===== config.mk =====
export PLATFORM = asap7
export DESIGN_NAME = patch_dispatcher
export DESIGN_NICKNAME = d
export VERILOG_FILES = /design/src/rtl/patch_dispatcher.sv
export SDC_FILE = /design/constraint.sdc
export NUM_CORES = 1
export LEC_CHECK = 0
export CAP_MARGIN = 40
export CELL_PAD_IN_SITES_DETAIL_PLACEMENT = 0
export CELL_PAD_IN_SITES_GLOBAL_PLACEMENT = 2
export CORE_ASPECT_RATIO = 1.1
export CORE_MARGIN = 1.5
export CORE_UTILIZATION = 40
export CORNER = WC
export DETAILED_ROUTE_END_ITERATION = 12
export DONT_BUFFER_PORTS = 1
export HOLD_SLACK_MARGIN = 8.0
export PLACE_DENSITY_LB_ADDON = 0.1
export SLEW_MARGIN = 10
export SYNTH_ARGS = -nofsm -noshare
export SYNTH_HDL_FRONTEND = slang
export SYNTH_SLANG_ARGS = --single-unit

===== constraint.sdc =====
# times in ps, capacitances in fF
create_clock -name dram_clk -period 640 [get_ports dram_clk]
set_input_delay 128 -clock dram_clk [delete_from_list [all_inputs] [get_ports dram_clk]]
set_output_delay 128 -clock dram_clk [all_outputs]
set_load 3 [all_outputs]

===== src/rtl/patch_dispatcher.sv =====
// patch_dispatcher: hands patch start rows to a bank of reducers round-robin and collects their sums onto one result port.
// Optional PATCH_DISPATCHER_STATS_EN adds dispatch/collect counters and a stall pulse.
module patch_dispatcher #(
   parameter int N_ROW_SIZE = 1,
   parameter int FP_SIZE    = 1,
   parameter int N_REDUCER  = 4,
   localparam int PW        = $clog2(N_REDUCER),
   localparam int CW        = $clog2(N_REDUCER + 1)
) (
   input  logic                            dram_clk,
   input  logic                            reset_n,
   input  logic                            patch_valid,
   input  logic [N_ROW_SIZE-1:0]           patch_row,
   output logic                            patch_ack,
   input  logic [N_REDUCER-1:0]            red_available,
   output logic [N_REDUCER-1:0]            red_init,
   output logic [N_ROW_SIZE-1:0]           red_start_row,
   input  logic [N_REDUCER*N_ROW_SIZE-1:0] red_current_row,
   input  logic [N_REDUCER-1:0]            red_sum_rdy,
   input  logic [N_REDUCER*FP_SIZE-1:0]    red_sum,
   output logic [N_REDUCER-1:0]            red_sum_ack,
   output logic                            result_valid,
   output logic [N_ROW_SIZE-1:0]           result_row,
   output logic [FP_SIZE-1:0]              result_sum,
   input  logic                            result_ack,
`ifdef PATCH_DISPATCHER_STATS_EN
   output logic [31:0]                     stat_dispatched,
   output logic [31:0]                     stat_collected,
   output logic                            stat_stall,
`endif
   output logic [CW-1:0]                   n_in_flight
);

   localparam logic [N_REDUCER-1:0] ONE_HOT_LSB = N_REDUCER'(1);
   localparam logic [PW-1:0]        LAST_IDX    = PW'(N_REDUCER - 1);

   logic [N_REDUCER-1:0]  disp_elig;
   logic [N_REDUCER-1:0]  coll_elig;
   logic [PW-1:0]         disp_ptr;
   logic [PW-1:0]         coll_ptr;
   logic [PW-1:0]         disp_grant;
   logic [PW-1:0]         coll_grant;
   logic [PW-1:0]         disp_idx;
   logic [PW-1:0]         coll_idx;
   logic                  disp_any;
   logic                  coll_any;
   logic                  capture_ok;
   logic                  coll_fire;
   logic [N_ROW_SIZE-1:0] coll_row;
   logic [FP_SIZE-1:0]    coll_sum;
   logic [CW-1:0]         nif_next;

   // A reducer's available/sum_rdy only drops one cycle after it sees our pulse, so mask it meanwhile.
   assign disp_elig = red_available & ~red_init;
   assign coll_elig = red_sum_rdy & ~red_sum_ack;

   always_comb begin
      disp_any   = 1'b0;
      disp_grant = '0;
      disp_idx   = '0;
      for (int k = 0; k < N_REDUCER; k++) begin
         disp_idx = PW'((int'(disp_ptr) + k) % N_REDUCER);
         if (!disp_any && disp_elig[disp_idx]) begin
            disp_any   = 1'b1;
            disp_grant = disp_idx;
         end
      end
   end

   always_comb begin
      coll_any   = 1'b0;
      coll_grant = '0;
      coll_idx   = '0;
      for (int k = 0; k < N_REDUCER; k++) begin
         coll_idx = PW'((int'(coll_ptr) + k) % N_REDUCER);
         if (!coll_any && coll_elig[coll_idx]) begin
            coll_any   = 1'b1;
            coll_grant = coll_idx;
         end
      end
   end

   always_comb begin
      coll_row = '0;
      coll_sum = '0;
      for (int i = 0; i < N_REDUCER; i++) begin
         if (coll_grant == PW'(i)) begin
            coll_row = red_current_row[i*N_ROW_SIZE +: N_ROW_SIZE];
            coll_sum = red_sum[i*FP_SIZE +: FP_SIZE];
         end
      end
   end

   // Gated by reset so every output reads 0 the moment reset asserts.
   assign patch_ack  = reset_n && patch_valid && disp_any;
   assign capture_ok = !result_valid || result_ack;
   assign coll_fire  = capture_ok && coll_any;

   always_ff @(posedge dram_clk or negedge reset_n) begin
      if (!reset_n) begin
         red_init      <= '0;
         red_start_row <= '0;
         disp_ptr      <= '0;
      end else if (patch_ack) begin
         red_init      <= ONE_HOT_LSB << disp_grant;
         red_start_row <= patch_row;
         disp_ptr      <= (disp_grant == LAST_IDX) ? '0 : disp_grant + PW'(1);
      end else begin
         red_init      <= '0;
      end
   end

   always_ff @(posedge dram_clk or negedge reset_n) begin
      if (!reset_n) begin
         red_sum_ack  <= '0;
         result_valid <= 1'b0;
         result_row   <= '0;
         result_sum   <= '0;
         coll_ptr     <= '0;
      end else if (coll_fire) begin
         red_sum_ack  <= ONE_HOT_LSB << coll_grant;
         result_valid <= 1'b1;
         result_row   <= coll_row;
         result_sum   <= coll_sum;
         coll_ptr     <= (coll_grant == LAST_IDX) ? '0 : coll_grant + PW'(1);
      end else begin
         red_sum_ack  <= '0;
         if (result_ack) begin
            result_valid <= 1'b0;
         end
      end
   end

   always_comb begin
      nif_next = n_in_flight;
      if (patch_ack && !coll_fire && n_in_flight != CW'(N_REDUCER)) begin
         nif_next = n_in_flight + CW'(1);
      end else if (coll_fire && !patch_ack && n_in_flight != '0) begin
         nif_next = n_in_flight - CW'(1);
      end
   end

   always_ff @(posedge dram_clk or negedge reset_n) begin
      if (!reset_n) begin
         n_in_flight <= '0;
      end else begin
         n_in_flight <= nif_next;
      end
   end

`ifdef PATCH_DISPATCHER_STATS_EN
   assign stat_stall = reset_n && patch_valid && !patch_ack;

   always_ff @(posedge dram_clk or negedge reset_n) begin
      if (!reset_n) begin
         stat_dispatched <= '0;
         stat_collected  <= '0;
      end else begin
         if (patch_ack) begin
            stat_dispatched <= stat_dispatched + 32'd1;
         end
         if (coll_fire) begin
            stat_collected <= stat_collected + 32'd1;
         end
      end
   end
`endif

endmodule


Yosys cells after proc, flatten, opt, wreduce, memory -nomap -nowiden
Cells that the tools add are included.
{"block": "totals", "ff_bits": 19, "latchBits": 0, "ram_bits": 0, "mem_bits_ro": 0, "wordCells": 113, "memories": 0}
{"block": "classes", "add_sub_neg": 10, "n_mul": 0, "div_mod_pow": 0, "magnitude_cmp": 8, "eq_ne": 5, "n_shift": 2, "muxes": 48, "bitwise_logic": 4, "reduce_logical": 27}
{"cell": "$mux W1", "n": 26}
{"cell": "$lt A2 B3 Y1 const B", "n": 8}
{"cell": "$mux W2", "n": 10}
{"cell": "$bmux W1 S2", "n": 8}
{"cell": "$logic_and A1 B1 Y1", "n": 13}
{"cell": "$logic_not A1 Y1", "n": 9}
{"cell": "$add A2 B1 Y2 const B", "n": 4}
{"cell": "$add A2 B2 Y2 const B", "n": 4}
{"cell": "$and A4 B4 Y4", "n": 2}
{"cell": "$mux W4", "n": 2}
{"cell": "$not A4 Y4", "n": 2}
{"cell": "$shl A1 B2 Y4 const A", "n": 2}
{"cell": "$eq A2 B2 Y1 const B", "n": 3}
{"cell": "$mux W3", "n": 2}
{"cell": "$reduce_bool A2 Y1", "n": 2}
{"cell": "$add A3 B1 Y3 const B", "n": 1}
{"cell": "$ne A3 B3 Y1 const B", "n": 1}
{"cell": "$reduce_bool A3 Y1", "n": 1}
{"cell": "$sub A3 B1 Y3 const B", "n": 1}
{"cell": "$eq A2 B1 Y1 const B", "n": 1}
{"cell": "$logic_not A2 Y1", "n": 1}
{"cell": "$logic_or A1 B1 Y1", "n": 1}

Logic depth before layout (Yosys ltp)
Gate-level depths: netlist of run 1.
{"block": "depth", "depth_word": 20, "depth_mapped": 9, "depth_no_buf": 8}

Least setup slack after synthesis of run 1
Ideal clock, no wire load.
{"block": "synth_timing", "path_kind": "input to register", "startpoint": "input port red_sum_rdy[1]", "endpoint": "register n_in_flight[2]", "setup_ps": 39.5, "arrival_time_ps": 471.1, "required_ps": 600.5, "slack_ps": 129.4, "stages": 9, "path_buffers": 1, "path_cell_list": "AO22x1 OA22x2 BUFx3 OR3x1 FAx1 INVx1 AO31x2 AO221x1 XNOR2x1"}
{"block": "synth_between", "elab_chain_cells": 18, "elab_cells_between_ends": 27}
{"element": "start: declaration", "line": "19", "text": "input logic [N_REDUCER-1:0] red_sum_rdy,"}
{"element": "$and A4 B4 Y4 (*)", "line": "55", "text": "assign coll_elig = red_sum_rdy & ~red_sum_ack;"}
{"element": "$bmux W1 S2", "line": "76", "text": "if (!coll_any && coll_elig[coll_idx]) begin"}
{"element": "$mux W1 (implied by the code)", "line": "76"}
{"element": "$mux W1", "line": "76"}
{"element": "$logic_not A1 Y1", "line": "76"}
{"element": "$logic_and A1 B1 Y1", "line": "76"}
{"element": "$mux W1", "line": "76"}
{"element": "$logic_not A1 Y1", "line": "76"}
{"element": "$logic_and A1 B1 Y1", "line": "76"}
{"element": "$mux W1", "line": "76"}
{"element": "$logic_not A1 Y1", "line": "76"}
{"element": "$logic_and A1 B1 Y1", "line": "76"}
{"element": "$mux W1 (*)", "line": "76"}
{"element": "$logic_and A1 B1 Y1 (*)", "line": "97", "text": "assign coll_fire = capture_ok && coll_any;"}
{"element": "$logic_not A1 Y1", "line": "136", "text": "if (patch_ack && !coll_fire && n_in_flight != CW'(N_REDUCER)) begin"}
{"element": "$logic_and A1 B1 Y1 (2 in series)", "line": "136"}
{"element": "$mux W3 or $reduce_bool A2 Y1 (tied branches)"}
{"element": "end signal: assignment", "line": "147", "text": "n_in_flight <= nif_next;"}
{"element": "end: declaration", "line": "31", "text": "output logic [CW-1:0] n_in_flight"}
Mark *: on every way between the ends. The rest lies on a longest branch, timed or not. The select of a mux whose other input is x is not followed.
A chain may end at the register's enable or synchronous reset.

Final worst setup path of run 1
{"block": "layout_timing", "startpoint": "register red_sum_ack[0]", "endpoint": "register n_in_flight[2]"}
{"block": "layout_between", "elab_chain_cells": 19, "elab_cells_between_ends": 28}
{"element": "start: declaration", "line": "21", "text": "output logic [N_REDUCER-1:0] red_sum_ack,"}
{"element": "start signal: assignment", "line": "121", "text": "red_sum_ack <= ONE_HOT_LSB << coll_grant;"}
{"element": "$not A4 Y4 (*)", "line": "55"}
{"element": "$and A4 B4 Y4 (*)", "line": "55"}
{"element": "$bmux W1 S2", "line": "76"}
{"element": "$mux W1 (implied by the code)", "line": "76"}
{"element": "$mux W1", "line": "76"}
{"element": "$logic_not A1 Y1", "line": "76"}
{"element": "$logic_and A1 B1 Y1", "line": "76"}
{"element": "$mux W1", "line": "76"}
{"element": "[... 2 more ...]"}
{"element": "$mux W1", "line": "76"}
{"element": "$logic_not A1 Y1", "line": "76"}
{"element": "$logic_and A1 B1 Y1", "line": "76"}
{"element": "$mux W1 (*)", "line": "76"}
{"element": "$logic_and A1 B1 Y1 (*)", "line": "97"}
{"element": "$logic_not A1 Y1", "line": "136"}
{"element": "$logic_and A1 B1 Y1 (2 in series)", "line": "136"}
{"element": "$mux W3 or $reduce_bool A2 Y1 (tied branches)"}
Marks and branches as above.

==> run metrics, run 1 <==
status complete, no violations; Post-synth ARST share between 90% and 100%; I/O pin cnt 37; overall die height roughly 10 microns; Synth Warn # 1; DR WL/cell around 2.0 microns; I/O Buffers 0; clock share of power a little under an eighth; FF-to-FF path depth 8; FF-to-FF End n_in_flight[2]; Initial Util between 40% and 50%; commonest non-fill, non-tap cells in the layout INVx1, DFFASRHQNx1, TIEHIx1; Worst-Margin Slew ~140 ps; Layout fillers about 300; Max IR drop VDD 0.00108 V; final wirelength approximately 460 microns; drt pass-1 iters 3; Post-Route Setup TNS 0 ps; Cell Int Power between 0.00008 and 0.00009 W; placed cell area 22.1 sq um; CP Launch Type register; Core Rows 27; DR vias/cell 6.49; DRC Markers 0; Layout area overhead 12.9%; Leakage ~180 nW; Post-synth top flop DFFASRHQNx1; crit-path max FO 10; Setup Buffers After CTS 0; Final Cell Area between 20 and 25 sq um; combinational power share a little under three fifths; Die X between 9 and 10 microns; DRT iter0 DRCs 17; M4 WL post-DR ~44 microns; commonest non-fill, non-tap cell in the layout INVx1; Rel. slew slack 57.7%; setup repair after global routing missed its margin false; Reg2Reg Launch Point red_sum_ack[0]; wire length on M3 roughly 230 microns; net switching power figure 0.0000662 W; switching share of power 43.9%; pin count of the biggest net entering global routing 21; post-synthesis cell area around 20 sq um; Netlist cell types 39; Final Hold Viols 0; Nets roughly 190; fin. max-slew vios 0; sequential share of power about a third; Clock Latency Late Sink a little under 70 ps; flop and latch count out of synthesis 19; Fmax about 1.9 GHz; Worst R2R Setup Slack about 120 ps; fraction of layout cells with a size suffix above 1 around a quarter; via count 1,447; clock root cell BUFx2; Cell Pwr Density about 6600 mW/mm^2; aggregate global-route resource usage between 5 and 6%; Post-Syn Instances approximately 150; WL M2 roughly 160 microns; Routed Antenna Nets 0; GRT overflow 0; Post-Syn Area per Cell about 0.14 sq um; diode count 0; Tcrit/Tclk final about 81%; max_cap viols 0; Core ar. roughly 50 sq um; vias in the first global route approximately 1,400; CP Class reg2reg; endpoint type of the worst setup path register; worst clock skew just over 6 ps; register area share after synthesis a little over a third; Placer Congestion roughly 0.53; CTS tree done; Worst Path Required 679 ps; Sink Count 19; setup violators final 0; CTS Buf Count 3; Max clock buf depth 2; first-pass GRT wire length 709 microns; HPWL Detailed 361 microns; Final min period ~520 ps; clock-pin transition on the worst setup and hold timing paths ~53 ps; Total Die Area slightly above 100 sq um; H-tree depth 1; Hold Path Class in2async; Worst Path Arrival about 560 ps
[cell usage after synthesis (3+ instances only)]
master	count	area share, %
AO221x1	6	4.3
NOR2x1	3	1.3
AND4x1	5	2.5
AO22x1	4	2.6
XNOR2x1	3	2.6
NAND2x1	11	4.8
AO21x1	9	3.9
OA21x2	3	1.5
AND3x1	7	3.0
AOI221x1	3	3.0
AND2x2	13	5.6
DFFASRHQNx1	19	36
INVx1	23	5.0
OR3x1	4	1.7
[flip-flops by register name, indices dropped and copies added, names as in the netlist]
signal / flops
red_start_row: 1
result_sum: 1
red_init: 4
n_in_flight: 3
result_valid: 1
red_sum_ack: 4
coll_ptr: 2
result_row: 1
disp_ptr: 2
[how the worst max path moves through the flow]
stage	start	endpoint	depth (start not counted)
3_5_place_dp	red_sum_ack[0]	n_in_flight[2]	8
5_1_grt	red_sum_ack[0]	n_in_flight[2]	8
6_report	red_sum_ack[0]	n_in_flight[2]	8
2_1_floorplan	red_sum_rdy[1]	n_in_flight[2]	9
3_3_place_gp	red_sum_rdy[1]	n_in_flight[2]	8
4_1_cts	red_sum_ack[0]	n_in_flight[2]	8
[power groups by stage]
stage / Sequential [W] / Combinational, W / Clock, W
floorplan: 0.0000462 / 0.0000828 / 0
global route: 0.0000512 / 0.0000871 / 0.0000190
detailed placement: 0.0000507 / 0.0000826 / 0
global placement: 0.0000508 / 0.0000820 / 0
finish: 0.0000500 / 0.0000831 / 0.0000178
CTS: 0.0000501 / 0.0000828 / 0.0000180
[area by class of cell]
class | count | area, sq um | area share, %
clock buffer | 4 | 0.423 | 1.85
tap | 54 | 1.57 | 6.89
inverter | 24 | 1.06 | 4.66
sequential | 19 | 7.20 | 31.5
tie | 19 | 0.831 | 3.64
multi-input combinational | 99 | 11.5 | 50.2
timing repair buffer | 4 | 0.292 | 1.28
[metrics by stage]
step	total power, W	hold WS, ps	setup WS, ps	util [%]	instances
floorplan	0.000129	85.2	129	-	165
global placement	0.000133	88.0	134	45.0	215
detailed placement	0.000133	88.5	126	45.0	215
CTS	0.000151	13.3	121	45.9	219
global route	0.000157	12.4	112	46.5	223
finish	0.000151	16.4	119	46.5	223
[timing repair]
item / in CTS / in global routing
resized for setup: 0 / 0
hold endpoints to repair: 0 / 7
hold buffers: 0 / 4
setup endpoints to repair: 0 / 0
[cell families (layout without fill, tap and decap cells)]
group / after synthesis / after routing / synth area share (%)
XOR/XNOR: 6 / 6 / 5.04
flip-flops: 19 / 19 / 35.6
adder cells (fa/ha/maj): 1 / 1 / 1.01
AO/OA/AOI/OAI: 38 / 38 / 25.6
AND/OR/NAND/NOR: 54 / 54 / 25.1
buffers and inverters: 28 / 32 / 7.56
other: 1 / 19 / 0.216
[critical path, cell delays in order (launching register included)]
cell and delay, ps:
DFFASRHQNx1 126, AO22x1 67, OA22x2 68, OR3x1 59, FAx1 43, INVx1 26, AO31x2 33, AO221x1 48
XNOR2x1 19
[per-layer routing]
metal | track usage, % | share of wire (%) | vias up
M7 | 0 | 0 | -
M6 | 0 | 0 | 0
M5 | 2.44 | 5.7 | 0
M4 | 2.60 | 9.7 | 24
M3 | 10.9 | 50 | 97
M2 | 10.3 | 34 | 786
M1 | - | - | 540
(Power assumes the default switching activity.)
==> run 2, diff against run 1 <==
Settings changed: ABC_AREA set to 1, CORE_UTILIZATION 40 to 36.
Clock period 640 ps to 450 ps, I/O delays scaled along.
==> run 2 against run 1 <==
  * The flow now finishes with violations (setup timing)
  * Routed wire length increased by 24%
  * Sequential share of layout area decreased by 11 points
  * Area after synthesis increased by 24%
  * Sequential cell count unchanged
  * Clock skew increased by 0.63 ps
  * Die area increased by 26%
  * Non-clock buffer count increased by 83
  * Hold slack improved by 2.8 ps
  * First-iteration DRC count increased by 120%
  * Global-route usage increased by 0.065 points
  * Critical path depth increased by 6
  * Count of clock-buffer cells in the layout decreased by 1
==> run metrics, run 2 <==
FF-to-FF path depth 14 (was 8); Post-synth top flop DFFASRHQNx1 (unchanged); Hold Path Class in2reg (was in2async); post-synthesis cell area 25.1 sq um (was 20.3 sq um); Sink Count 19 (unchanged); CTS tree done (unchanged); clock-pin transition on the worst setup and hold timing paths 58 ps (was 53 ps); pin count of the biggest net entering global routing 20 (was 21); diode count 0 (unchanged); Synth Warn # 1 (unchanged); commonest non-fill, non-tap cells in the layout BUFx2, INVx1, AOI21x1 (was INVx1, DFFASRHQNx1, TIEHIx1); HPWL Detailed 463 microns (was 361 microns); Largest regs red_init (4), red_sum_ack (4), n_in_flight (3) (unchanged); utilization after layout 54.0% (was 46.5%); H-tree depth 1 (unchanged); I/O pin cnt 37 (unchanged); final wirelength 564 microns (was 455 microns); failing checks setup timing; aggregate global-route resource usage 5.44% (was 5.37%); Layout area overhead 42.9% (was 12.9%); DRC Markers 0 (unchanged); Post-Syn Instances 206 (was 147); status complete, but fails checks (was complete, no violations); fin. max-slew vios 0 (unchanged); register area share after synthesis 28.7% (was 35.6%); Post-synth ARST share 100% (unchanged); CTS Buf Count 3 (unchanged); CP Capture Point n_in_flight[2] (unchanged); overall die height 11.8 microns (was 10.5 microns); max_cap viols 0 (unchanged); Die X 11.0 microns (was 9.78 microns); via count 2,013 (was 1,447); Worst setup startpoint coll_ptr[0] (was red_sum_ack[0]); Post-Syn Area per Cell 0.122 sq um (was 0.138 sq um); first-pass GRT wire length 923 microns (was 709 microns); Placer Congestion 0.568 (was 0.528); I/O Buffers 0 (unchanged); Worst Path Required 495 ps (was 679 ps); endpoint type of the worst setup path register (unchanged); Nets 336 (was 192); Commonest cells post-synth INVx1, NAND2x1, AOI21x1 (was INVx1, DFFASRHQNx1, AND2x2); Core Rows 31 (was 27); drt pass-1 iters 2 (was 3); post-synth top area cell DFFASRHQNx1 (unchanged); DRT iter0 DRCs 38 (was 17); worst clock skew 6.85 ps (was 6.22 ps); final worst setup slack -78.4 ps (was 119 ps); Multi-input gate area 16.2 sq um (was 11.5 sq um); Routed Antenna Nets 0 (unchanged); commonest non-fill, non-tap cell in the layout BUFx2 (was INVx1); Worst-Margin Slew 130 ps (was 135 ps); Tcrit/Tclk final 117% (was 81.5%); Rel. slew slack 59.2% (was 57.7%); Fmax 1.89 GHz (was 1.92 GHz); FF-to-FF End n_in_flight[2] (unchanged); synth top area cells DFFASRHQNx1, AOI21x1, NAND2x1 (was DFFASRHQNx1, AND2x2, INVx1); FF+latch area 7.20 sq um (unchanged); Synth top area share 28.7% (was 35.6%); Total Die Area 129 sq um (was 102 sq um); Netlist cell types 28 (was 39); Reg2Reg Launch Point coll_ptr[0] (was red_sum_ack[0]); CP Launch Type register (unchanged); DR vias/cell 5.37 (was 6.49); fraction of layout cells with a size suffix above 1 43.5% (was 23.7%); CP Class reg2reg (unchanged); Max clock buf depth 2 (unchanged); setup repair after global routing missed its margin true (was false); GRT overflow 0 (unchanged); Layout fillers 388 (was 296); Worst R2R Setup Slack -78 ps (was 119 ps); DR WL/cell 1.50 microns (was 2.04 microns); Core ar. 66.4 sq um (was 49.2 sq um); Initial Util 37.8% (was 41.2%); Final Hold Viols 0 (unchanged); Clock Latency Late Sink 71 ps (was 69 ps); setup violators final 18 (was 0); crit-path max FO 8 (was 10); flop and latch count out of synthesis 19 (unchanged); Worst Path Arrival 574 ps (was 560 ps); vias in the first global route 1,967 (was 1,378); count leader, synth INVx1 (unchanged); clock root cell BUFx2 (unchanged); Final min period 528 ps (was 521 ps)
run 2: cells by family after synthesis:
group / after synthesis / synth area share (%)
fa+ha+maj: 1 / 0.813
simple gates: 84 / 34.0
xor+xnor: 6 / 3.89
other cells: 1 / 0.174
compound gates: 50 / 23.0
buf+inv: 45 / 9.41
flops: 19 / 28.7
run 2: final cells by class:
class,count,share of cell area (%)
Multi-Input combinational cell,141,45.2
Timing Repair Buffer,87,20.6
Sequential cell,19,20.1
Inverter,43,5.94
Tap cell,62,5.04
Tie cell,19,2.32
Clock buffer,3,0.610
Clock inverter,1,0.244
run 2: critical path, cell delays in order (launching register included):
cell,delay (ps)
DFFASRHQNx1,103
BUFx6f,45
INVx5,17
AOI21x1,18
NOR2x1,29
NOR2x2,24
NAND2x1,26
OAI21x1,29
NAND2x2,24
NOR2x1,21
INVx2,17
FAx1,35
OR3x1,58
NAND2x1,20
XOR2x2,34
run 2: per-layer routing:
metal | wire, microns | GRT usage, % | up-vias | part of all wire [%]
M1 | - | - | 840 | -
M2 | 237 | 12.3 | 1083 | 42
M3 | 268 | 10.6 | 77 | 48
M4 | 46 | 2.27 | 13 | 8.2
M5 | 11 | 1.17 | 0 | 2.0
M6 | 0 | 0 | 0 | 0
M7 | 0 | 0 | - | 0
run 2: worst min-delay path by stage:
stage	from	end	slack, ps	cells after the start
final	result_ack	result_valid	19	2
after global routing	result_ack	result_valid	14	2
after CTS	result_ack	result_valid	18	2
after detailed placement	reset_n	n_in_flight[0]	63	0
after global placement	reset_n	n_in_flight[0]	63	0
after floorplan	reset_n	coll_ptr[0]	62	0
run 2: metrics by stage:
step | instances | setup TNS [ps] | instance area (sq um) | worst slack (ps) | hold slack, ps
final | 375 | -931 | 35.9 | -78.4 | 19.2
after global routing | 375 | -1281 | 35.9 | -104 | 13.9
after CTS | 365 | -806 | 34.6 | -80.8 | 17.7
after detailed placement | 349 | -820 | 32.5 | -77.5 | 62.5
after global placement | 349 | -743 | 32.5 | -73.8 | 62.6
after floorplan | 224 | -619 | 26.0 | -125 | 61.8
run 2: timing repair:
action / CTS / global route
setup endpoints to repair: 18 / 19
hold endpoints to repair: 20 / 0
gates resized for setup: 33 / 20
hold buffers: 2 / 0
setup buffers: 10 / 13
pin swaps: 24 / 19
Power of run 2 is not shown: default switching activity piles up to over one toggle a cycle in this logic, so the estimate is an artifact.
